The PDK used here is IHP SG13G2 with a modified .lib file: the timing, capacitance and power values were changed, while the .lef, .gds and wire RC files are unchanged. All results below are for the modified .lib, and differ from what the original PDK gives.

File: src/rtl/mem_port_arbiter.sv
// rtl/mem_port_arbiter.sv - two-master (fetch, LSU) arbiter onto one req/gnt/rvalid memory port
// Holds selection until grant and returns in-order responses via a small ID FIFO.
module mem_port_arbiter #(
  parameter int MAX_OUTST = 2,
  parameter bit RR_MODE   = 1'b0
) (
  input  logic        clk,
  input  logic        reset,
  input  logic        m0_req_i,
  input  logic [31:0] m0_addr_i,
  output logic        m0_gnt_o,
  output logic        m0_rvalid_o,
  output logic [31:0] m0_rdata_o,
  input  logic        m1_req_i,
  input  logic [31:0] m1_addr_i,
  input  logic        m1_we_i,
  input  logic [3:0]  m1_be_i,
  input  logic [31:0] m1_wdata_i,
  output logic        m1_gnt_o,
  output logic        m1_rvalid_o,
  output logic [31:0] m1_rdata_o,
  output logic        s_req_o,
  output logic [31:0] s_addr_o,
  output logic        s_we_o,
  output logic [3:0]  s_be_o,
  output logic [31:0] s_wdata_o,
  input  logic        s_gnt_i,
  input  logic        s_rvalid_i,
  input  logic [31:0] s_rdata_i,
  output logic [2:0]  outst_o,
  output logic        err_o
);

  localparam int PW = (MAX_OUTST > 1) ? $clog2(MAX_OUTST) : 1;

  logic [MAX_OUTST-1:0] fifo_q, fifo_d;
  logic [PW-1:0]        wr_ptr_q, wr_ptr_d;
  logic [PW-1:0]        rd_ptr_q, rd_ptr_d;
  logic [2:0]           outst_q, outst_d;
  logic                 lock_valid_q, lock_valid_d;
  logic                 lock_id_q, lock_id_d;
  logic                 last_grant_q, last_grant_d;
  logic                 err_q, err_d;

  logic sel, sel_req, can_issue, grant, pop, head;

  function automatic logic [PW-1:0] ptr_inc(input logic [PW-1:0] p);
    if (p == PW'(MAX_OUTST - 1)) return '0;
    return p + PW'(1);
  endfunction

  always_comb begin
    can_issue = (outst_q < 3'(MAX_OUTST));
    if (lock_valid_q)             sel = lock_id_q;
    else if (m0_req_i && m1_req_i) sel = RR_MODE ? ~last_grant_q : 1'b1;
    else                           sel = m1_req_i;
    sel_req = sel ? m1_req_i : m0_req_i;
    // Outputs are combinational from inputs, so reset gates them explicitly.
    s_req_o = can_issue & sel_req & ~reset;
    grant   = s_req_o & s_gnt_i;
    pop     = s_rvalid_i & (outst_q != 3'd0) & ~reset;
    head    = fifo_q[rd_ptr_q];
  end

  always_comb begin
    s_addr_o    = '0;
    s_we_o      = 1'b0;
    s_be_o      = '0;
    s_wdata_o   = '0;
    if (s_req_o) begin
      s_addr_o  = sel ? m1_addr_i  : m0_addr_i;
      s_we_o    = sel ? m1_we_i    : 1'b0;
      s_be_o    = sel ? m1_be_i    : 4'b1111;
      s_wdata_o = sel ? m1_wdata_i : 32'd0;
    end
    m0_gnt_o    = grant & ~sel;
    m1_gnt_o    = grant & sel;
    m0_rvalid_o = pop & ~head;
    m1_rvalid_o = pop & head;
    m0_rdata_o  = m0_rvalid_o ? s_rdata_i : 32'd0;
    m1_rdata_o  = m1_rvalid_o ? s_rdata_i : 32'd0;
    outst_o     = outst_q;
    err_o       = err_q;
  end

  always_comb begin
    fifo_d       = fifo_q;
    wr_ptr_d     = wr_ptr_q;
    rd_ptr_d     = rd_ptr_q;
    outst_d      = outst_q;
    last_grant_d = last_grant_q;
    // A waiting request pins the selection; a dropped request releases it.
    lock_valid_d = s_req_o & ~s_gnt_i;
    lock_id_d    = lock_valid_d ? sel : lock_id_q;
    err_d        = err_q | (s_rvalid_i & (outst_q == 3'd0));
    if (grant) begin
      fifo_d[wr_ptr_q] = sel;
      wr_ptr_d         = ptr_inc(wr_ptr_q);
      last_grant_d     = sel;
    end
    if (pop) rd_ptr_d = ptr_inc(rd_ptr_q);
    case ({grant, pop})
      2'b10:   outst_d = outst_q + 3'd1;
      2'b01:   outst_d = outst_q - 3'd1;
      default: outst_d = outst_q;
    endcase
  end

  always_ff @(posedge clk or posedge reset) begin
    if (reset) begin
      fifo_q       <= '0;
      wr_ptr_q     <= '0;
      rd_ptr_q     <= '0;
      outst_q      <= '0;
      lock_valid_q <= 1'b0;
      lock_id_q    <= 1'b0;
      last_grant_q <= 1'b0;
      err_q        <= 1'b0;
    end else begin
      fifo_q       <= fifo_d;
      wr_ptr_q     <= wr_ptr_d;
      rd_ptr_q     <= rd_ptr_d;
      outst_q      <= outst_d;
      lock_valid_q <= lock_valid_d;
      lock_id_q    <= lock_id_d;
      last_grant_q <= last_grant_d;
      err_q        <= err_d;
    end
  end

endmodule

File: config.mk
export PLATFORM = ihp-sg13g2
export DESIGN_NAME = mem_port_arbiter
export DESIGN_NICKNAME = d
export VERILOG_FILES = /design/src/rtl/mem_port_arbiter.sv
export SDC_FILE = /design/constraint.sdc
export NUM_CORES = 1
export LEC_CHECK = 0
export ABC_CLOCK_PERIOD_IN_PS = 1600
export BUFFER_PORTS_ARGS = -buffer_cell sg13g2_buf_4
export CAP_MARGIN = 5
export CORE_UTILIZATION = 35
export DETAILED_ROUTE_END_ITERATION = 8
export LIB_FILES = /design/modified/sg13g2_stdcell_typ_1p20V_25C.lib
export PLACE_DENSITY = 0.87
export REMOVE_ABC_BUFFERS = 1
export SKIP_CTS_REPAIR_TIMING = 1
export SLEW_MARGIN = 20
export SYNTH_ARGS = -nofsm -noshare
export SYNTH_HDL_FRONTEND = slang
export SYNTH_SLANG_ARGS = --single-unit
File: constraint.sdc
create_clock -name clk -period 1.6 [get_ports clk]
set_input_delay 0.08 -clock clk [delete_from_list [all_inputs] [get_ports clk]]
set_output_delay 0.08 -clock clk [all_outputs]
set_load 0.05 [all_outputs]
File: ihp-sg13g2_excerpts/config.mk
# From ihp-sg13g2/config.mk (excerpt)
# The design's config.mk overrides what is set with ?=.
export DONT_USE_CELLS += \
sg13g2_lgcp_1 \
sg13g2_sighold \
sg13g2_slgcp_1 \
sg13g2_dfrbp_2
export IO_PLACER_V ?= Metal2
export IO_PLACER_H ?= Metal3
export CORE_MARGIN ?= 17.5
export PLACE_DENSITY ?= 0.65
export MIN_ROUTING_LAYER    ?= Metal2
export MAX_ROUTING_LAYER    ?= Metal5
File: ihp-sg13g2_excerpts/tech.lef
# From ihp-sg13g2/lef/sg13g2_tech.lef (excerpt)
LAYER Metal1
  TYPE ROUTING ;
  DIRECTION HORIZONTAL ;
  PITCH 0.42 ;
  WIDTH 0.16 ;
END Metal1
LAYER Metal2
  TYPE ROUTING ;
  DIRECTION VERTICAL ;
  PITCH 0.48 ;
  WIDTH 0.20 ;
END Metal2
LAYER Metal3
  TYPE ROUTING ;
  DIRECTION HORIZONTAL ;
  PITCH 0.42 ;
  WIDTH 0.20 ;
END Metal3
LAYER Metal4
  TYPE ROUTING ;
  DIRECTION VERTICAL ;
  PITCH 0.48 ;
  WIDTH 0.20 ;
END Metal4
LAYER Metal5
  TYPE ROUTING ;
  DIRECTION HORIZONTAL ;
  PITCH 0.42 ;
  WIDTH 0.20 ;
END Metal5
# From ihp-sg13g2/lef/sg13g2_stdcell.lef (excerpt)
SITE CoreSite
  CLASS CORE ;
  SIZE 0.48 BY 3.78 ;
END CoreSite
File: ihp-sg13g2_excerpts/setRC.tcl
# From ihp-sg13g2/setRC.tcl (excerpt)
# Resistance in kohm and capacitance in pF, per um of wire. Final timing uses extracted values instead.
set_layer_rc -layer Metal2 -resistance 2.53519E-03 -capacitance 1.69121E-04
set_layer_rc -layer Metal3 -resistance 1.54329E-03 -capacitance 1.82832E-04
set_layer_rc -layer Metal4 -resistance 6.31424E-04 -capacitance 1.66454E-04
set_layer_rc -layer Metal5 -resistance 6.84051E-04 -capacitance 8.57431E-05
set_wire_rc -signal -resistance 2.07259E-03 -capacitance 1.73072E-04
set_wire_rc -clock -resistance 2.48603E-03 -capacitance 1.44812E-04
File: ihp-sg13g2_excerpts/modified/cells.lib
/* modified .lib: these are not the original PDK's values */
/* Excerpt of the modified library that the flow read. Cells: for some kinds of gate, the type with
   the most instances after synthesis of the first run. It also covers part of the worst setup path
   after layout of the first run. Some of that path's arcs have their delay table, with only the
   index points near the path's slews and loads. Further tables are examples, with their first few
   index points only. Other cells, attributes and tables are omitted. */
/* /design/modified/sg13g2_stdcell_typ_1p20V_25C.lib (modified) */
library (sg13g2_stdcell_typ_1p20V_25C) {
  delay_model : table_lookup;
  capacitive_load_unit (1,pf);
  leakage_power_unit : "1pW";
  time_unit : "1ns";
  voltage_unit : "1V";
  input_threshold_pct_fall : 50;
  input_threshold_pct_rise : 50;
  nom_voltage : 1.2;
  output_threshold_pct_fall : 50;
  output_threshold_pct_rise : 50;
  slew_lower_threshold_pct_fall : 20;
  slew_lower_threshold_pct_rise : 20;
  slew_upper_threshold_pct_fall : 80;
  slew_upper_threshold_pct_rise : 80;
  power_lut_template (POWER_7x7ds1) {
    variable_1 : input_transition_time;
    variable_2 : total_output_net_capacitance;
  }
  lu_table_template (TIMING_DELAY_7x7ds1) {
    variable_1 : input_net_transition;
    variable_2 : total_output_net_capacitance;
  }
  power_lut_template (passive_POWER_7x1ds1) {
    variable_1 : input_transition_time;
  }
  cell (sg13g2_a21oi_1) {
    area : 9.072;
    cell_leakage_power : 45.7908;
    pin (Y) {
      direction : "output";
      function : "!((A1*A2)+B1)";
      timing () {
        related_pin : "A1";
        timing_sense : negative_unate;
        timing_type : combinational;
        cell_rise (TIMING_DELAY_7x7ds1) {
          index_1 ("0.0186, 0.0966, 0.174");
          index_2 ("0.001, 0.0234");
          values ( \
            "0.03659, 0.139388", \
            "0.0566653, 0.164706", \
            "0.0676545, 0.185993" \
          );
        }
      }
    }
    pin (A1) {
      direction : "input";
      capacitance : 0.00316462;
      rise_capacitance : 0.00313522;
      fall_capacitance : 0.00319402;
    }
    pin (A2) {
      direction : "input";
      capacitance : 0.00320196;
      rise_capacitance : 0.00325061;
      fall_capacitance : 0.00315332;
    }
    pin (B1) {
      direction : "input";
      capacitance : 0.0030222;
      rise_capacitance : 0.00309624;
      fall_capacitance : 0.00294818;
    }
  }
  cell (sg13g2_and2_1) {
    area : 9.072;
    cell_leakage_power : 107.336;
    pin (X) {
      direction : "output";
      function : "(A*B)";
      timing () {
        related_pin : "B";
        timing_sense : positive_unate;
        timing_type : combinational;
        cell_rise (TIMING_DELAY_7x7ds1) {
          index_1 ("0.0186, 0.0966");
          index_2 ("0.001, 0.0234");
          values ( \
            "0.0588175, 0.115957", \
            "0.0844791, 0.142274" \
          );
        }
      }
      internal_power () {
        related_pin : "B";
        rise_power (POWER_7x7ds1) {
          index_1 ("0.0186, 0.0966");
          index_2 ("0.001, 0.0234");
          values ( \
            "0.0055624, 0.00584888", \
            "0.00538691, 0.00564337" \
          );
        }
      }
    }
    pin (A) {
      direction : "input";
      capacitance : 0.00216118;
      rise_capacitance : 0.00216271;
      fall_capacitance : 0.00215963;
    }
    pin (B) {
      direction : "input";
      capacitance : 0.0021557;
      rise_capacitance : 0.00220107;
      fall_capacitance : 0.00211033;
    }
  }
  cell (sg13g2_buf_1) {
    area : 7.2576;
    cell_leakage_power : 78.3251;
    pin (X) {
      direction : "output";
      function : "A";
      timing () {
        related_pin : "A";
        timing_sense : positive_unate;
        timing_type : combinational;
        cell_rise (TIMING_DELAY_7x7ds1) {
          index_1 ("0.0186, 0.0966");
          index_2 ("0.001, 0.0234, 0.039");
          values ( \
            "0.0362817, 0.08418, 0.11599", \
            "0.0605712, 0.108936, 0.140799" \
          );
        }
      }
    }
    pin (A) {
      direction : "input";
      capacitance : 0.00192388;
      rise_capacitance : 0.00194882;
      fall_capacitance : 0.00189894;
    }
  }
  cell (sg13g2_buf_4) {
    area : 14.5152;
    pin (X) {
      direction : "output";
      function : "A";
      timing () {
        related_pin : "A";
        timing_sense : positive_unate;
        timing_type : combinational;
        cell_rise (TIMING_DELAY_7x7ds1) {
          index_1 ("0.0186, 0.0966, 0.174");
          index_2 ("0.001, 0.0936, 0.156");
          values ( \
            "0.0517298, 0.106925, 0.139061", \
            "0.0821703, 0.138228, 0.170197", \
            "0.10371, 0.161574, 0.193419" \
          );
        }
      }
    }
    pin (A) {
      direction : "input";
      capacitance : 0.00314683;
      rise_capacitance : 0.00328032;
      fall_capacitance : 0.00301334;
    }
  }
  cell (sg13g2_dfrbpq_1) {
    area : 48.9888;
    cell_leakage_power : 387.992;
    pin (Q) {
      direction : "output";
      function : "IQ";
      timing () {
        related_pin : "CLK";
        timing_sense : non_unate;
        timing_type : rising_edge;
        cell_rise (TIMING_DELAY_7x7ds1) {
          index_1 ("0.0186, 0.0966, 0.174");
          index_2 ("0.0234, 0.039, 0.0648");
          values ( \
            "0.212694, 0.254277, 0.323272", \
            "0.249314, 0.291009, 0.35966", \
            "0.27384, 0.315524, 0.384165" \
          );
        }
      }
    }
    pin (CLK) {
      direction : "input";
      capacitance : 0.00304665;
      rise_capacitance : 0.00326629;
      fall_capacitance : 0.0027904;
      internal_power () {
        rise_power (passive_POWER_7x1ds1) {
          index_1 ("0.0186, 0.0966, 0.174");
          values ( \
            "0.00574434, 0.00554346, 0.00555719" \
          );
        }
      }
    }
    pin (D) {
      direction : "input";
      capacitance : 0.00156158;
      rise_capacitance : 0.00155048;
      fall_capacitance : 0.00157269;
    }
    pin (RESET_B) {
      direction : "input";
      capacitance : 0.00559533;
      rise_capacitance : 0.00560625;
      fall_capacitance : 0.00558622;
    }
    ff (IQ,IQN) {
      clear : "RESET_B'";
      clocked_on : "CLK";
      next_state : "D";
    }
  }
  cell (sg13g2_inv_1) {
    area : 5.4432;
    cell_leakage_power : 38.432;
    pin (Y) {
      direction : "output";
      function : "!(A)";
      timing () {
        related_pin : "A";
        timing_sense : negative_unate;
        timing_type : combinational;
        cell_fall (TIMING_DELAY_7x7ds1) {
          index_1 ("0.0186, 0.0966");
          index_2 ("0.001, 0.0234");
          values ( \
            "0.013521, 0.0490608", \
            "0.0269853, 0.080138" \
          );
        }
      }
    }
    pin (A) {
      direction : "input";
      capacitance : 0.00286745;
      rise_capacitance : 0.0029192;
      fall_capacitance : 0.00281571;
    }
  }
  cell (sg13g2_mux2_1) {
    area : 18.144;
    cell_leakage_power : 155.194;
    pin (X) {
      direction : "output";
      function : "(!S*A0)+(S*A1)";
      timing () {
        related_pin : "A0";
        timing_sense : positive_unate;
        timing_type : combinational;
        cell_rise (TIMING_DELAY_7x7ds1) {
          index_1 ("0.0186, 0.0966");
          index_2 ("0.001, 0.0234");
          values ( \
            "0.0645429, 0.122237", \
            "0.0935559, 0.151521" \
          );
        }
      }
    }
    pin (A0) {
      direction : "input";
      capacitance : 0.00219663;
      rise_capacitance : 0.00223018;
      fall_capacitance : 0.00216308;
    }
    pin (A1) {
      direction : "input";
      capacitance : 0.00227884;
      rise_capacitance : 0.00231225;
      fall_capacitance : 0.00224543;
    }
    pin (S) {
      direction : "input";
      capacitance : 0.00398974;
      rise_capacitance : 0.00402631;
      fall_capacitance : 0.00395318;
    }
  }
  cell (sg13g2_nand2_1) {
    area : 7.2576;
    cell_leakage_power : 37.373;
    pin (Y) {
      direction : "output";
      function : "!(A*B)";
      timing () {
        related_pin : "A";
        timing_sense : negative_unate;
        timing_type : combinational;
        cell_rise (TIMING_DELAY_7x7ds1) {
          index_1 ("0.0186, 0.0966, 0.174");
          index_2 ("0.001, 0.0234, 0.039");
          values ( \
            "0.016357, 0.0625394, 0.0936691", \
            "0.031468, 0.0932494, 0.12549", \
            "0.0390091, 0.117582, 0.153672" \
          );
        }
      }
      internal_power () {
        related_pin : "B";
        rise_power (POWER_7x7ds1) {
          index_1 ("0.0186, 0.0966");
          index_2 ("0.001, 0.0234, 0.039");
          values ( \
            "0.00163043, 0.00175375, 0.00173312", \
            "0.00150292, 0.00163996, 0.00164431" \
          );
        }
      }
    }
    pin (A) {
      direction : "input";
      capacitance : 0.00303023;
      rise_capacitance : 0.00307402;
      fall_capacitance : 0.00298643;
    }
    pin (B) {
      direction : "input";
      capacitance : 0.00312703;
      rise_capacitance : 0.00325083;
      fall_capacitance : 0.00300321;
    }
  }
  cell (sg13g2_nor2_1) {
    area : 7.2576;
    cell_leakage_power : 46.4372;
    pin (Y) {
      direction : "output";
      function : "!(A+B)";
    }
    pin (A) {
      direction : "input";
      capacitance : 0.00288865;
      rise_capacitance : 0.00286157;
      fall_capacitance : 0.00291572;
    }
    pin (B) {
      direction : "input";
      capacitance : 0.00277311;
      rise_capacitance : 0.00284313;
      fall_capacitance : 0.00270307;
    }
  }
  cell (sg13g2_nor2_2) {
    area : 10.8864;
    pin (Y) {
      direction : "output";
      function : "!(A+B)";
      timing () {
        related_pin : "A";
        timing_sense : negative_unate;
        timing_type : combinational;
        cell_rise (TIMING_DELAY_7x7ds1) {
          index_1 ("0.0186, 0.0966, 0.174");
          index_2 ("0.001, 0.0234, 0.039");
          values ( \
            "0.0342733, 0.0923966, 0.131857", \
            "0.0545734, 0.119101, 0.159254", \
            "0.0648936, 0.139835, 0.18233" \
          );
        }
      }
    }
    pin (A) {
      direction : "input";
      capacitance : 0.00551315;
      rise_capacitance : 0.00546972;
      fall_capacitance : 0.00555659;
    }
    pin (B) {
      direction : "input";
      capacitance : 0.0053241;
      rise_capacitance : 0.00546356;
      fall_capacitance : 0.00518463;
    }
  }
  cell (sg13g2_nor3_1) {
    area : 9.072;
    pin (Y) {
      direction : "output";
      function : "!(A+B+C)";
      timing () {
        related_pin : "A";
        timing_sense : negative_unate;
        timing_type : combinational;
        cell_fall (TIMING_DELAY_7x7ds1) {
          index_1 ("0.0966, 0.174");
          index_2 ("0.001, 0.0234");
          values ( \
            "0.051335, 0.109336", \
            "0.067409, 0.140753" \
          );
        }
      }
    }
    pin (A) {
      direction : "input";
      capacitance : 0.00286043;
      rise_capacitance : 0.00282162;
      fall_capacitance : 0.00289923;
    }
    pin (B) {
      direction : "input";
      capacitance : 0.00287115;
      rise_capacitance : 0.00286202;
      fall_capacitance : 0.00288029;
    }
    pin (C) {
      direction : "input";
      capacitance : 0.00275382;
      rise_capacitance : 0.00282737;
      fall_capacitance : 0.00268027;
    }
  }
  cell (sg13g2_o21ai_1) {
    area : 9.072;
    cell_leakage_power : 53.1888;
    pin (Y) {
      direction : "output";
      function : "!((A1+A2)*B1)";
      timing () {
        related_pin : "A1";
        timing_sense : negative_unate;
        timing_type : combinational;
        cell_rise (TIMING_DELAY_7x7ds1) {
          index_1 ("0.0186, 0.0966");
          index_2 ("0.001, 0.0234, 0.039");
          values ( \
            "0.05481, 0.183374, 0.271407", \
            "0.0781856, 0.209946, 0.298211" \
          );
        }
      }
    }
    pin (A1) {
      direction : "input";
      capacitance : 0.00269724;
      rise_capacitance : 0.00277134;
      fall_capacitance : 0.00262314;
    }
    pin (A2) {
      direction : "input";
      capacitance : 0.00267248;
      rise_capacitance : 0.00282203;
      fall_capacitance : 0.00252293;
    }
    pin (B1) {
      direction : "input";
      capacitance : 0.0025677;
      rise_capacitance : 0.0026397;
      fall_capacitance : 0.00249571;
    }
  }
  cell (sg13g2_or2_2) {
    area : 10.8864;
    cell_leakage_power : 70.61;
    pin (X) {
      direction : "output";
      function : "(A+B)";
      timing () {
        related_pin : "A";
        timing_sense : positive_unate;
        timing_type : combinational;
        cell_rise (TIMING_DELAY_7x7ds1) {
          index_1 ("0.0186, 0.0966");
          index_2 ("0.001, 0.0468");
          values ( \
            "0.0872164, 0.181025", \
            "0.14164, 0.236455" \
          );
        }
      }
    }
    pin (A) {
      direction : "input";
      capacitance : 0.00233329;
      rise_capacitance : 0.00232215;
      fall_capacitance : 0.00234443;
    }
    pin (B) {
      direction : "input";
      capacitance : 0.00216945;
      rise_capacitance : 0.00221923;
      fall_capacitance : 0.00211966;
    }
  }
  cell (sg13g2_xor2_1) {
    area : 14.5152;
    cell_leakage_power : 146.005;
    pin (X) {
      direction : "output";
      function : "(A^B)";
      timing () {
        related_pin : "A";
        timing_sense : non_unate;
        timing_type : combinational;
        cell_rise (TIMING_DELAY_7x7ds1) {
          index_1 ("0.0186, 0.0966");
          index_2 ("0.001, 0.0234");
          values ( \
            "0.0475682, 0.15444", \
            "0.0707451, 0.181251" \
          );
        }
      }
    }
    pin (A) {
      direction : "input";
      capacitance : 0.00494093;
      rise_capacitance : 0.00499974;
      fall_capacitance : 0.00488212;
    }
    pin (B) {
      direction : "input";
      capacitance : 0.00441662;
      rise_capacitance : 0.00448642;
      fall_capacitance : 0.00434683;
    }
  }
}
Results with the modified .lib:
; Word-level counts from Yosys, hierarchy flattened
; Index checks and enable logic that the tools add are counted.
[word_totals]
regBits = 10
out_inout_bits = 142
[classes]
add_sub_neg = 4
n_lt_le_gt_ge = 4
n_eq_ne = 2
mux = 27
n_bitwise = 16
reduce_logical = 5
[op_table]
columns = operator, n
row1 = $mux 32, 6
row2 = $mux 1, 16
row3 = $and 1x1->1, 11
row4 = $mux 4, 2
row5 = $pmux 3 s2, 1
row6 = $lt 1x2->1 const B, 2
row7 = $not 1->1, 4
row8 = $add 3x1->3 const B, 1
row9 = $logic_not 3->1, 1
row10 = $lt 3x2->1 const B, 1
row11 = $reduce_bool 3->1, 1
row12 = $sub 3x1->3 const B, 1
row13 = $add 1x1->1 const B, 2
row14 = $bwmux 2, 1
row15 = $eq 2x1->1 const B, 1
row16 = $eq 2x2->1 const B, 1
row17 = $logic_and 1x1->1, 2
row18 = $reduce_bool 2->1, 1
row19 = $demux 1 s1, 1
row20 = $ge 1x1->1 const B, 1
row21 = $or 1x1->1, 1

; Depth between registers and ports, before layout
; Gate-level depths: netlist of the first run.
[logic_depth]
ltp_word = 9
depth_mapped = 6
mapped_depth_nobuf = 5

; Least setup slack after synthesis of the first run
; No wires, ideal clock.
[synth_path]
path_kind = flip-flop to output port
startpoint = register outst_q[0] (netlist: outst_o[0])
endpoint = output m1_rdata_o[22]
t_arrival_ns = 0.992
t_required_ns = 1.520
path_slack_ns = 0.528
stages_incl_launch_ff = 7
path_cell_list = dfrbpq_1 > nor3_1 > nor2_2 > and2_1 > buf_1 > buf_2 > and2_1
[synth_via]
elab_chain_len = 5
[synth_lines]
columns = item, line_no
row1 = start: declaration, 39  ; logic [2:0] outst_q, outst_d;
row2 = start signal: assignment, 123  ; outst_q <= outst_d;
row3 = $reduce_bool 3->1, 61  ; pop = s_rvalid_i & (outst_q != 3'd0) & ~reset;
row4 = $and 1x1->1 (2 in series), 61
row5 = $and 1x1->1, 79  ; m1_rvalid_o = pop & head;
row6 = via m1_rvalid_o, 20  ; output logic m1_rvalid_o,
row7 = $mux 32, 81  ; m1_rdata_o = m1_rvalid_o ? s_rdata_i : 32'd0;
row8 = end: declaration, 21  ; output logic [31:0] m1_rdata_o,
; The timed path passes the listed nets, and every way through them passes these cells.

; Worst setup path after layout of the first run
[layout_path]
startpoint = register outst_q[0] (netlist: outst_o[0])
endpoint = output m0_rdata_o[24]
[layout_via]
elab_chain_len = 5
[layout_lines]
columns = item, line_no
row1 = $reduce_bool 3->1, 61
row2 = $and 1x1->1 (2 in series), 61
row3 = $and 1x1->1, 78  ; m0_rvalid_o = pop & ~head;
row4 = $mux 32, 80  ; m0_rdata_o = m0_rvalid_o ? s_rdata_i : 32'd0;
row5 = end: declaration, 13  ; output logic [31:0] m0_rdata_o,
; Every way passes these cells.

; Use of the excerpt's cells after synthesis of the first run
[synth_cells_by_type]
columns = lib_cell, n, area_um2
row1 = and2_1, 98, 889.1
row2 = nand2_1, 66, 479.0
row3 = a21oi_1, 36, 326.6
row4 = buf_1, 12, 87.1
row5 = dfrbpq_1, 10, 489.9
row6 = inv_1, 10, 54.4
row7 = nor2_1, 6, 43.5
row8 = mux2_1, 5, 90.7
row9 = xor2_1, 2, 29.0
row10 = nor2_2, 2, 21.8
row11 = o21ai_1, 2, 18.1
row12 = or2_2, 1, 10.9
row13 = nor3_1, 1, 9.1
row14 = other types (13), 28, 297.5
row15 = total, 279, 2846.8

; Cell delays on the worst setup path of the routed design of the first run
; Extracted parasitics: loads include the wires, and delays are computed at the effective capacitance, not at the whole load.
[layout_path_start]
path_kind = flip-flop to output port
launch_clock_arrival_ns = 0.1188
[layout_arcs]
columns = lib_cell, arc, edges, input_wire_delay_ns, input_transition_ns, load_pF, arc_delay_ns
row1 = dfrbpq_1, CLK to Q, rise to rise, 0.0000, 0.0292, 0.0274, 0.2283
row2 = nor3_1, A to Y, rise to fall, 0.0001, 0.1122, 0.0118, 0.0839
row3 = nor2_2, A to Y, fall to rise, 0.0001, 0.0566, 0.0224, 0.1026
row4 = inv_1, A to Y, rise to fall, 0.0002, 0.0966, 0.0144, 0.0586
row5 = nor2_2, A to Y, fall to rise, 0.0002, 0.0445, 0.0209, 0.0944
row6 = buf_1, A to X, rise to rise, 0.0002, 0.0898, 0.0228, 0.1054
row7 = buf_1, A to X, rise to rise, 0.0001, 0.0730, 0.0281, 0.1108
row8 = and2_1, B to X, rise to rise, 0.0003, 0.0881, 0.0052, 0.0925
row9 = buf_4, A to X, rise to rise, 0.0000, 0.0292, 0.0581, 0.0890
[layout_capture]
t_arrival_ns = 1.0870
t_required_ns = 1.5200
path_slack_ns = 0.4330

Results with the modified .lib:
==> summary.md, run 1 <==
| Metric | Value |
|---|---|
| CTS tree | built |
| Final hold violations | 0 |
| VDD IR-drop max | 0.00257 V |
| Outcome | finished clean |
| Crit path to | m0_rdata_o[24] |
| Filler cells | 274 |
| GRT Total Usage | 13.5% |
| Cells after Synth | 279 |
| Hold/Removal Path Class | input port to flip-flop |
| Starting Density | 36.5% |
| Combinational share of power | 82.5% |
| Via count | 2783 |
| CP Depth | 8 |
| Max Freq | 857 MHz |
| #FFs+latches synth | 10 |
| Hold Path Origin | s_gnt_i |
| Fin cells | 569 |
| Clock tree sinks | 10 |
| Max-fanout violation count | 0 |
| WL Metal3 | 8170 um |
| Worst endpoint data arrival time | 1090 ps |
| Area growth, synth to finish | 145% |
| Seq/Total Area, Yosys | 17.2% |
| Syn. warnings | 1 |
| Tap cell count | 0 |
| Largest net degree at the start of global routing | 9 |
| WS Path Type | flip-flop to output pin |
| Ratio of cells with drive above 1 in the final layout | 51.1% |
| Number of global-route vias before repair | 2768 |
| DR iter-0 viols | 213 |
| Worst Max-Slew Pin Slew | 171 ps |
| Max incr delay on CP | 230 ps |
| WL Metal2 | 7450 um |
| N_diodes | 0 |
| Reg clk slew, reported paths | 30 ps |
| R2r startpoint | outst_o[1] |
| DR WL/cell | 28.2 um |
| Critical path cell sequence | nor3_1 > nor2_2 > inv_1 > nor2_2 > buf_1 > buf_1 > and2_1 > buf_4 |
| Total wire length | 16000 um |
| Worst slew margin | 93.2% |
| I/O pins | 281 |
| Skew final | 1.47 ps |
| Critical path peak fanout | 8 |
| Int Pwr | 0.959 mW |
| Commonest cells in the netlist | 98 x and2_1, 66 x nand2_1, 36 x a21oi_1 |
| Die area | 15700 um^2 |
| Setup TNS | 0 ps |
| DRC | 0 |
| Sequential power share | 13.1% |
| Top post-synthesis cells by area | and2_1 31%, dfrbpq_1 17%, nand2_1 17%, a21oi_1 11%, buf_2 3.2% |
| Sw Ratio | 60.0% |
| Area leader, netlist | and2_1 |
| GRT Residual Overflow | 0 |
| Critical path origin | outst_o[0] |
| Final RePlAce weighted congestion | 0.638 |
| R2r endpoint | fifo_q[0] |
| Mapped Area | 2850 um^2 |
| Worst hold slack | 81.4 ps |
| Worst path bufs/invs | 4 |
| Clock Tree Buf Depth | 2 |
| Hpwl dp | 14900 um |
| Final max-slew violation count | 0 |
| CP Launch Type | flip-flop |
| Layout Nets | 710 |
| Placed insts | 566 |
| Routed Antenna Nets | 0 |
| CP delay by family, top | buffers and inverters |
| # H-tree levels | 1 |
| Row cnt | 23 |
| Fin crit period | 1170 ps |
| Final period util | 72.9% |
| Synth Flop Type | dfrbpq_1 |
| Total CTS buffers | 3 |
| Initial DRT Pass Iterations | 4 |
| First-pass GRT wire length | 22400 um |
| Mean Syn Cell Area | 10.2 um^2 |
| DR WL Metal4 | 434 um |
| RSZ-0062 raised after global routing | false |
| Tot Pwr | 2.40 mW |
| Post-synth cell types | 26 |
| Worst Setup End Kind | output pin |
| CTS Root Cell | buf_4 |
| FF-to-FF path depth | 5 |
| Sw power | 1.44 mW |
| Leakage | 101 nW |
| Antenna violations before repair | 0 |
| Top-area cell type share of the netlist area | 31.2% |
| Endpoints failing setup | 0 |
| MaxCap Viol Count | 0 |
| Die H | 125 um |
| Latest clock arrival within the worst-skew pair | 120 ps |
| Worst path required time | 1520 ps |
| CP max stage cell | dfrbpq_1 |
| Port bufs | 280 |
| Pwr/cell area | 343 nW/um^2 |
| Register-to-register path setup slack | 690 ps |
| Vias per inst | 4.89 |
| Die Wd | 125 um |
| Count leader, synth | and2_1 |
| Core footprint | 7800 um^2 |
| Clk pwr share | 4.4% |
-- registers in the layout, indices dropped and copies added, names as in the netlist --
register      flops
err_o             1
rd_ptr_q          1
lock_valid_q      1
wr_ptr_q          1
outst_o           3
fifo_q            2
lock_id_q         1
-- cell usage in the layout, fill, tap and decap left out, types with 3 or more instances in the layout --
cell type,Yosys,final
and2_1,98,98
buf_1,12,29
nor2_1,6,6
mux2_1,5,5
dfrbpq_1,10,10
buf_4,0,283
a21oi_1,36,36
nand2b_1,3,3
nand2_1,66,66
nand3_1,3,3
inv_1,10,10
-- power by group through the flow --
stage                     Sequential [mW]  Clock (mW)  Combinational, mW
after floorplan                     0.355           0               1.13
after global placement              0.309           0               1.94
after detailed placement            0.314           0               1.97
after CTS                           0.312       0.108               1.98
after global routing                0.321       0.116               2.08
final                               0.313       0.106               1.98
-- layout make-up --
| class | instances | area [um^2] | share of cell area, % |
|---|---|---|---|
| inverters | 10 | 54.4 | 0.779 |
| repair buffers | 309 | 4270 | 61.2 |
| flip-flops and latches | 10 | 490 | 7.01 |
| clock buffers | 3 | 43.5 | 0.623 |
| multi-input cells | 237 | 2120 | 30.4 |
-- cells by family after synthesis --
logic type	count (synthesis)	synth area share (%)
AND/OR/NAND/NOR	186	55.5
AO/OA/AOI/OAI	43	14.4
buffers and inverters	32	8.16
flip-flops	10	17.2
multiplexers	5	3.19
XOR/XNOR	3	1.53
-- layer usage --
layer | vias to the layer above | share of wire (%) | track usage [%]
Metal4 | 0 | 2.7 | 0
Metal5 | - | 0 | 0
Metal1 | 1464 | - | -
Metal2 | 1243 | 46 | 31.5
Metal3 | 76 | 51 | 23.4
-- how the worst min path moves through the flow --
stage	end	slack (ps)	depth (start not counted)
final	lock_valid_q	80	2
after global routing	lock_valid_q	90	2
after CTS	lock_valid_q	80	2
after detailed placement	lock_valid_q	210	2
after global placement	lock_valid_q	210	2
after floorplan	lock_valid_q	140	1
-- stage by stage --
stage          setup slack (ps)  cell area, um^2  util (%)
6_report                    433             6990      89.5
5_1_grt                     299             6990      89.5
4_1_cts                     425             6990      89.5
3_5_place_dp                558             6940      89.0
3_3_place_gp                625             6940      89.0
2_1_floorplan               107             2670         -
No activity file was read; power rests on OpenSTA's default activity.
==> run 2, diff against run 1 <==
Settings changed: ABC_AREA set to 1, ABC_CLOCK_PERIOD_IN_PS 1600 to 1200, CORE_UTILIZATION 35 to 34, PLACE_DENSITY 0.87 to 0.82.
Clock period 1.6 ns to 1.2 ns, I/O delays scaled along.
Results with the modified .lib:
==> summary.md, run 2 <==
| Metric | Value |
|---|---|
| Final max-slew violation count | 0 |
| Ratio of cells with drive above 1 in the final layout | 46.7% |
| CTS Root Cell | buf_4 |
| Top-area cell type share of the netlist area | 18.8% |
| Crit path top cell by count | buf_1 |
| Skew final | 3.80 ps |
| RSZ-0062 raised after global routing | false |
| Max incr delay on CP | 200 ps |
| Endpoints failing setup | 0 |
| Core footprint | 8530 um^2 |
| Total CTS buffers | 3 |
| GRT Total Usage | 14.0% |
| CP Launch Type | flip-flop |
| Post-synth cell types | 20 |
| Max-fanout violation count | 0 |
| Antenna violations before repair | 0 |
| Worst Setup End Kind | output pin |
| Pwr/cell area | 396 nW/um^2 |
| Most common cell after layout, fill and taps aside | buf_4 |
| Placed insts | 622 |
| Die H | 130 um |
| WL Metal2 | 8250 um |
| Final setup margin | 96.0 ps |
| WL Metal3 | 9080 um |
| VDD IR-drop max | 0.00646 V |
| Hpwl dp | 16500 um |
| First-pass GRT wire length | 25400 um |
| Port bufs | 280 |
| Cells after Synth | 327 |
| Worst endpoint data arrival time | 1040 ps |
| DRC | 0 |
| CTS tree | built |
| Worst path required time | 1140 ps |
| Tap cell count | 0 |
| Worst path bufs/invs | 4 |
| WS Path Type | flip-flop to output pin |
| Area leader, netlist | nand2_1 |
| Synth Flop Type | dfrbpq_1 |
| CP delay by family, top | buffers and inverters |
| #FFs+latches synth | 10 |
| # H-tree levels | 1 |
| Final period util | 92.0% |
| Clock tree sinks | 10 |
| Critical path peak fanout | 8 |
| Most frequent cells in the layout | 283 x buf_4, 78 x nand2_1, 68 x nor2_1, 50 x inv_1 |
| Final hold violations | 0 |
| MaxCap Viol Count | 0 |
| Row cnt | 24 |
| Final RePlAce weighted congestion | 0.688 |
| Worst slew margin | 91.7% |
| Commonest cells in the netlist | 79 x nand2_1, 68 x nor2_1, 51 x inv_1 |
| Count leader, synth | nand2_1 |
| Seq/Total Area, Yosys | 16.0% |
| Starting Density | 35.8% |
| N_diodes | 0 |
| Critical path cell sequence | nand2_2 > o21ai_1 > buf_1 > buf_1 > buf_1 > nand2_1 > a21oi_1 > buf_4 |
| Leakage | 109 nW |
| Area growth, synth to finish | 138% |
| Outcome | finished clean |
| Reg clk slew, reported paths | 30 ps |
| Clock Tree Buf Depth | 2 |
| Mean Syn Cell Area | 9.34 um^2 |
| Number of global-route vias before repair | 2982 |
| Die Wd | 130 um |
| Vias per inst | 4.89 |
| Die area | 16800 um^2 |
| Max Freq | 906 MHz |
| Fin cells | 625 |
| Fin crit period | 1100 ps |
| Syn. warnings | 1 |
| GRT Residual Overflow | 0 |
| Filler cells | 349 |
| I/O pins | 281 |
| CP max stage cell | dfrbpq_1 |
| DR WL Metal4 | 462 um |
| Largest net degree at the start of global routing | 9 |
| Latest clock arrival within the worst-skew pair | 120 ps |
| Via count | 3056 |
| Total wire length | 17800 um |
| Worst Max-Slew Pin Slew | 208 ps |
| DP Worst Slack | 232 ps |
| Hold/Removal Path Class | input port to flip-flop |
| DR WL/cell | 28.5 um |
| Initial DRT Pass Iterations | 4 |
| Layout Nets | 766 |
| Top post-synthesis cells by area | nand2_1 19%, nor2_1 16%, dfrbpq_1 16%, and3_1 14%, a21oi_1 11% |
| Largest register FFs | 3 |
| Routed Antenna Nets | 0 |
| DR iter-0 viols | 209 |
| Mapped Area | 3060 um^2 |
run 2: cell types whose count changed after synthesis, sizes merged, moves of 2 or more:
cell / previous run / this run
mux2: 5 / 1
nand2: 67 / 82
buf: 22 / 24
nand3: 3 / 5
and2: 98 / 0
nor2: 8 / 68
xor2: 2 / 0
xnor2: 1 / 5
inv: 10 / 51
and3: 2 / 33
run 2: routing by layer:
metal	global-route usage [%]	share of wire, %	up-vias
Metal2	32.7	46	1378
Metal5	0	0	-
Metal4	0.138	2.6	0
Metal1	-	-	1606
Metal3	24.0	51	72
run 2: cells by family (layout without fill, tap and decap cells):
logic type      Yosys count  count (layout)  share of synthesized area [%]
compound gates           43              43                           13.1
xor+xnor                  5               5                           2.38
mux                       1               1                          0.594
simple gates            193             193                           53.0
buf+inv                  75             373                           14.8
flops                    10              10                           16.0
run 2: power breakdown:
group	total (mW)	switching [mW]	internal, mW
registers	0.411	0.0730	0.338
logic	2.33	1.59	0.748
clock network	0.141	0.0714	0.0698
run 2: area by class of cell:
type,count,area [um^2],area share (%)
Clock buffer,3,43.5,0.598
Inverter,51,279,3.84
Multi-Input combinational cell,242,2120,29.1
Sequential cell,10,490,6.73
Timing Repair Buffer,319,4350,59.8
run 2: stage by stage:
step | area, um^2 | setup TNS [ps] | utilization (%) | power, mW | hold WS (ps)
after detailed placement | 7230 | 0 | 84.7 | 2.73 | 202
after floorplan | 2880 | -57000 | - | 1.76 | 144
final | 7280 | 0 | 85.3 | 2.89 | 78.1
after global routing | 7280 | 0 | 85.3 | 3.05 | 74.7
after global placement | 7230 | 0 | 84.7 | 2.67 | 199
after CTS | 7270 | 0 | 85.2 | 2.88 | 74.0
run 2: final timing paths:
check                              from           end  slack [ps]  cells past startpoint
setup / recovery           lock_valid_q  s_addr_o[16]         100                      8
hold / removal               s_rvalid_i         err_o          80                      3
setup reg to reg             outst_o[2]    outst_o[2]         260                      9
hold reg to reg                   err_o         err_o         250                      1
max in group asynchronous         reset     lock_id_q         830                      3
min in group asynchronous         reset    outst_o[0]         170                      2
run 2: worst reg2reg max path, delay by kind of cell (launching register included):
| family | cells | stage delay (ps) |
|---|---|---|
| and+or+nand+nor | 7 | 540 |
| DFF | 1 | 210 |
| AOI/OAI and AO/OA | 1 | 70 |
| buffers and inverters | 1 | 30 |
==> run 3, diff against run 2 <==
Settings changed: ABC_AREA 1 to unset, CORE_UTILIZATION 34 to 32, MAX_ROUTING_LAYER set to Metal4, PLACE_DENSITY 0.82 to 0.8.
Results with the modified .lib:
==> summary.md, run 3 (same netlist as run 1, synthesis figures left out) <==
| Metric | Value |
|---|---|
| Fin cells | 570 |
| Routed Antenna Nets | 0 |
| VDD IR-drop max | 0.00448 V |
| Die Wd | 129 um |
| Total CTS buffers | 3 |
| CTS tree | built |
| Critical path cell sequence | nand2b_1 > nand3_1 > nand3_1 > buf_1 > buf_1 > a21oi_1 > buf_4 |
| Final RePlAce weighted congestion | 0.785 |
| Largest net degree at the start of global routing | 9 |
| Starting Density | 33.5% |
| Final period util | 89.3% |
| CP Launch Type | flip-flop |
| # H-tree levels | 1 |
| Tap cell count | 0 |
| Total wire length | 15500 um |
| I/O pins | 281 |
| DR WL/cell | 27.1 um |
| Register-to-register path setup slack | 330 ps |
| DRC | 0 |
| Final max-slew violation count | 0 |
| Core footprint | 8490 um^2 |
| Hpwl dp | 14500 um |
| Tot Pwr | 3.18 mW |
| Worst slew margin | 94.1% |
| Fin util | 82.5% |
| RSZ-0062 raised after global routing | false |
| Fin crit period | 1070 ps |
| Most frequent cells in the layout | 283 x buf_4, 98 x and2_1, 66 x nand2_1, 36 x a21oi_1, 28 x buf_1 |
| Via count | 2639 |
| Number of global-route vias before repair | 2758 |
| Most common cell after layout, fill and taps aside | buf_4 |
| Antenna violations before repair | 0 |
| Outcome | finished clean |
| Die H | 129 um |
| Row cnt | 24 |
| Largest register FFs | 3 |
| Pwr/cell area | 455 nW/um^2 |
| Max Freq | 934 MHz |
| Endpoints failing setup | 0 |
| WS Path Type | flip-flop to output pin |
| Ratio of cells with drive above 1 in the final layout | 51.8% |
| GRT Residual Overflow | 0 |
| Worst endpoint data arrival time | 1010 ps |
| DR iter-0 viols | 155 |
| Worst Setup End Kind | output pin |
| Reg clk slew, reported paths | 30 ps |
| GRT Total Usage | 16.5% |
| Worst path required time | 1140 ps |
| Max incr delay on CP | 230 ps |
| CTS Root Cell | buf_4 |
| Worst Max-Slew Pin Slew | 147 ps |
| Clock Tree Buf Depth | 2 |
| Initial DRT Pass Iterations | 4 |
| Final hold violations | 0 |
| Placed insts | 567 |
| Port bufs | 280 |
| Hold/Removal Path Class | input port to flip-flop |
| DP Worst Slack | 213 ps |
| First-pass GRT wire length | 21200 um |
| Vias per inst | 4.63 |
| Critical path peak fanout | 8 |
| Clock tree sinks | 10 |
| MaxCap Viol Count | 0 |
| Latest clock arrival within the worst-skew pair | 120 ps |
| Max-fanout violation count | 0 |
| Layout Nets | 711 |
| N_diodes | 0 |
| CP max stage cell | dfrbpq_1 |
| Leakage | 119 nW |
| Skew final | 2.42 ps |
| Area growth, synth to finish | 146% |
| Die area | 16700 um^2 |
| Final setup margin | 129 ps |
## run 3: cell count changes in the layout (fill, tap and decap cells not counted), sizes merged, moves of 2 or more
cell   previous run  this run
and2              0        98
nor2             68         8
inv              51        10
and3             33         2
nand2            82        67
buf             322       313
mux2              1         5
xnor2             5         1
nand3             5         3
xor2              0         2
## run 3: final timing paths
path,start,to,cells past startpoint
min in group asynchronous,reset,outst_o[1],2
min reg2reg,rd_ptr_q,rd_ptr_q,1
max,lock_id_q,s_addr_o[26],7
max reg2reg,outst_o[1],fifo_q[0],5
max in group asynchronous,reset,wr_ptr_q,3
min,s_gnt_i,lock_valid_q,2
## run 3: worst max-delay path: cells and delay by family (launching register included)
| family | cells | cell delay, ps |
|---|---|---|
| buf+inv | 3 | 340 |
| flops | 1 | 230 |
| simple gates | 3 | 270 |
| compound gates | 1 | 50 |
## run 3: area by class of cell
type	instances	area (um^2)
Multi-Input combinational cell	237	2120
Clock buffer	3	43.5
Fill cell	357	1490
Timing Repair Buffer	310	4290
Sequential cell	10	494
Inverter	10	54.4
## run 3: metal layers
metal	routed length (um)	vias up	global-route usage, %
Metal5	0	-	-
Metal4	162	0	0
Metal2	7210	1152	26.2
Metal1	-	1461	-
Metal3	8090	26	21.7
## run 3: metrics by stage
stage / TNS [ps] / hold WS [ps] / cell area, um^2
after global routing: 0 / 66.7 / 7000
after detailed placement: 0 / 192 / 6950
final: 0 / 65.6 / 7000
after floorplan: -10820 / 122 / 2670
after global placement: 0 / 186 / 6950
after CTS: 0 / 66.2 / 7000
## run 3: power breakdown
| group | total [mW] | internal [mW] | switching, mW |
|---|---|---|---|
| Combinational | 2.62 | 0.884 | 1.74 |
| Clock | 0.138 | 0.0697 | 0.0685 |
| Sequential | 0.421 | 0.333 | 0.0881 |
| Total | 3.18 | 1.29 | 1.90 |
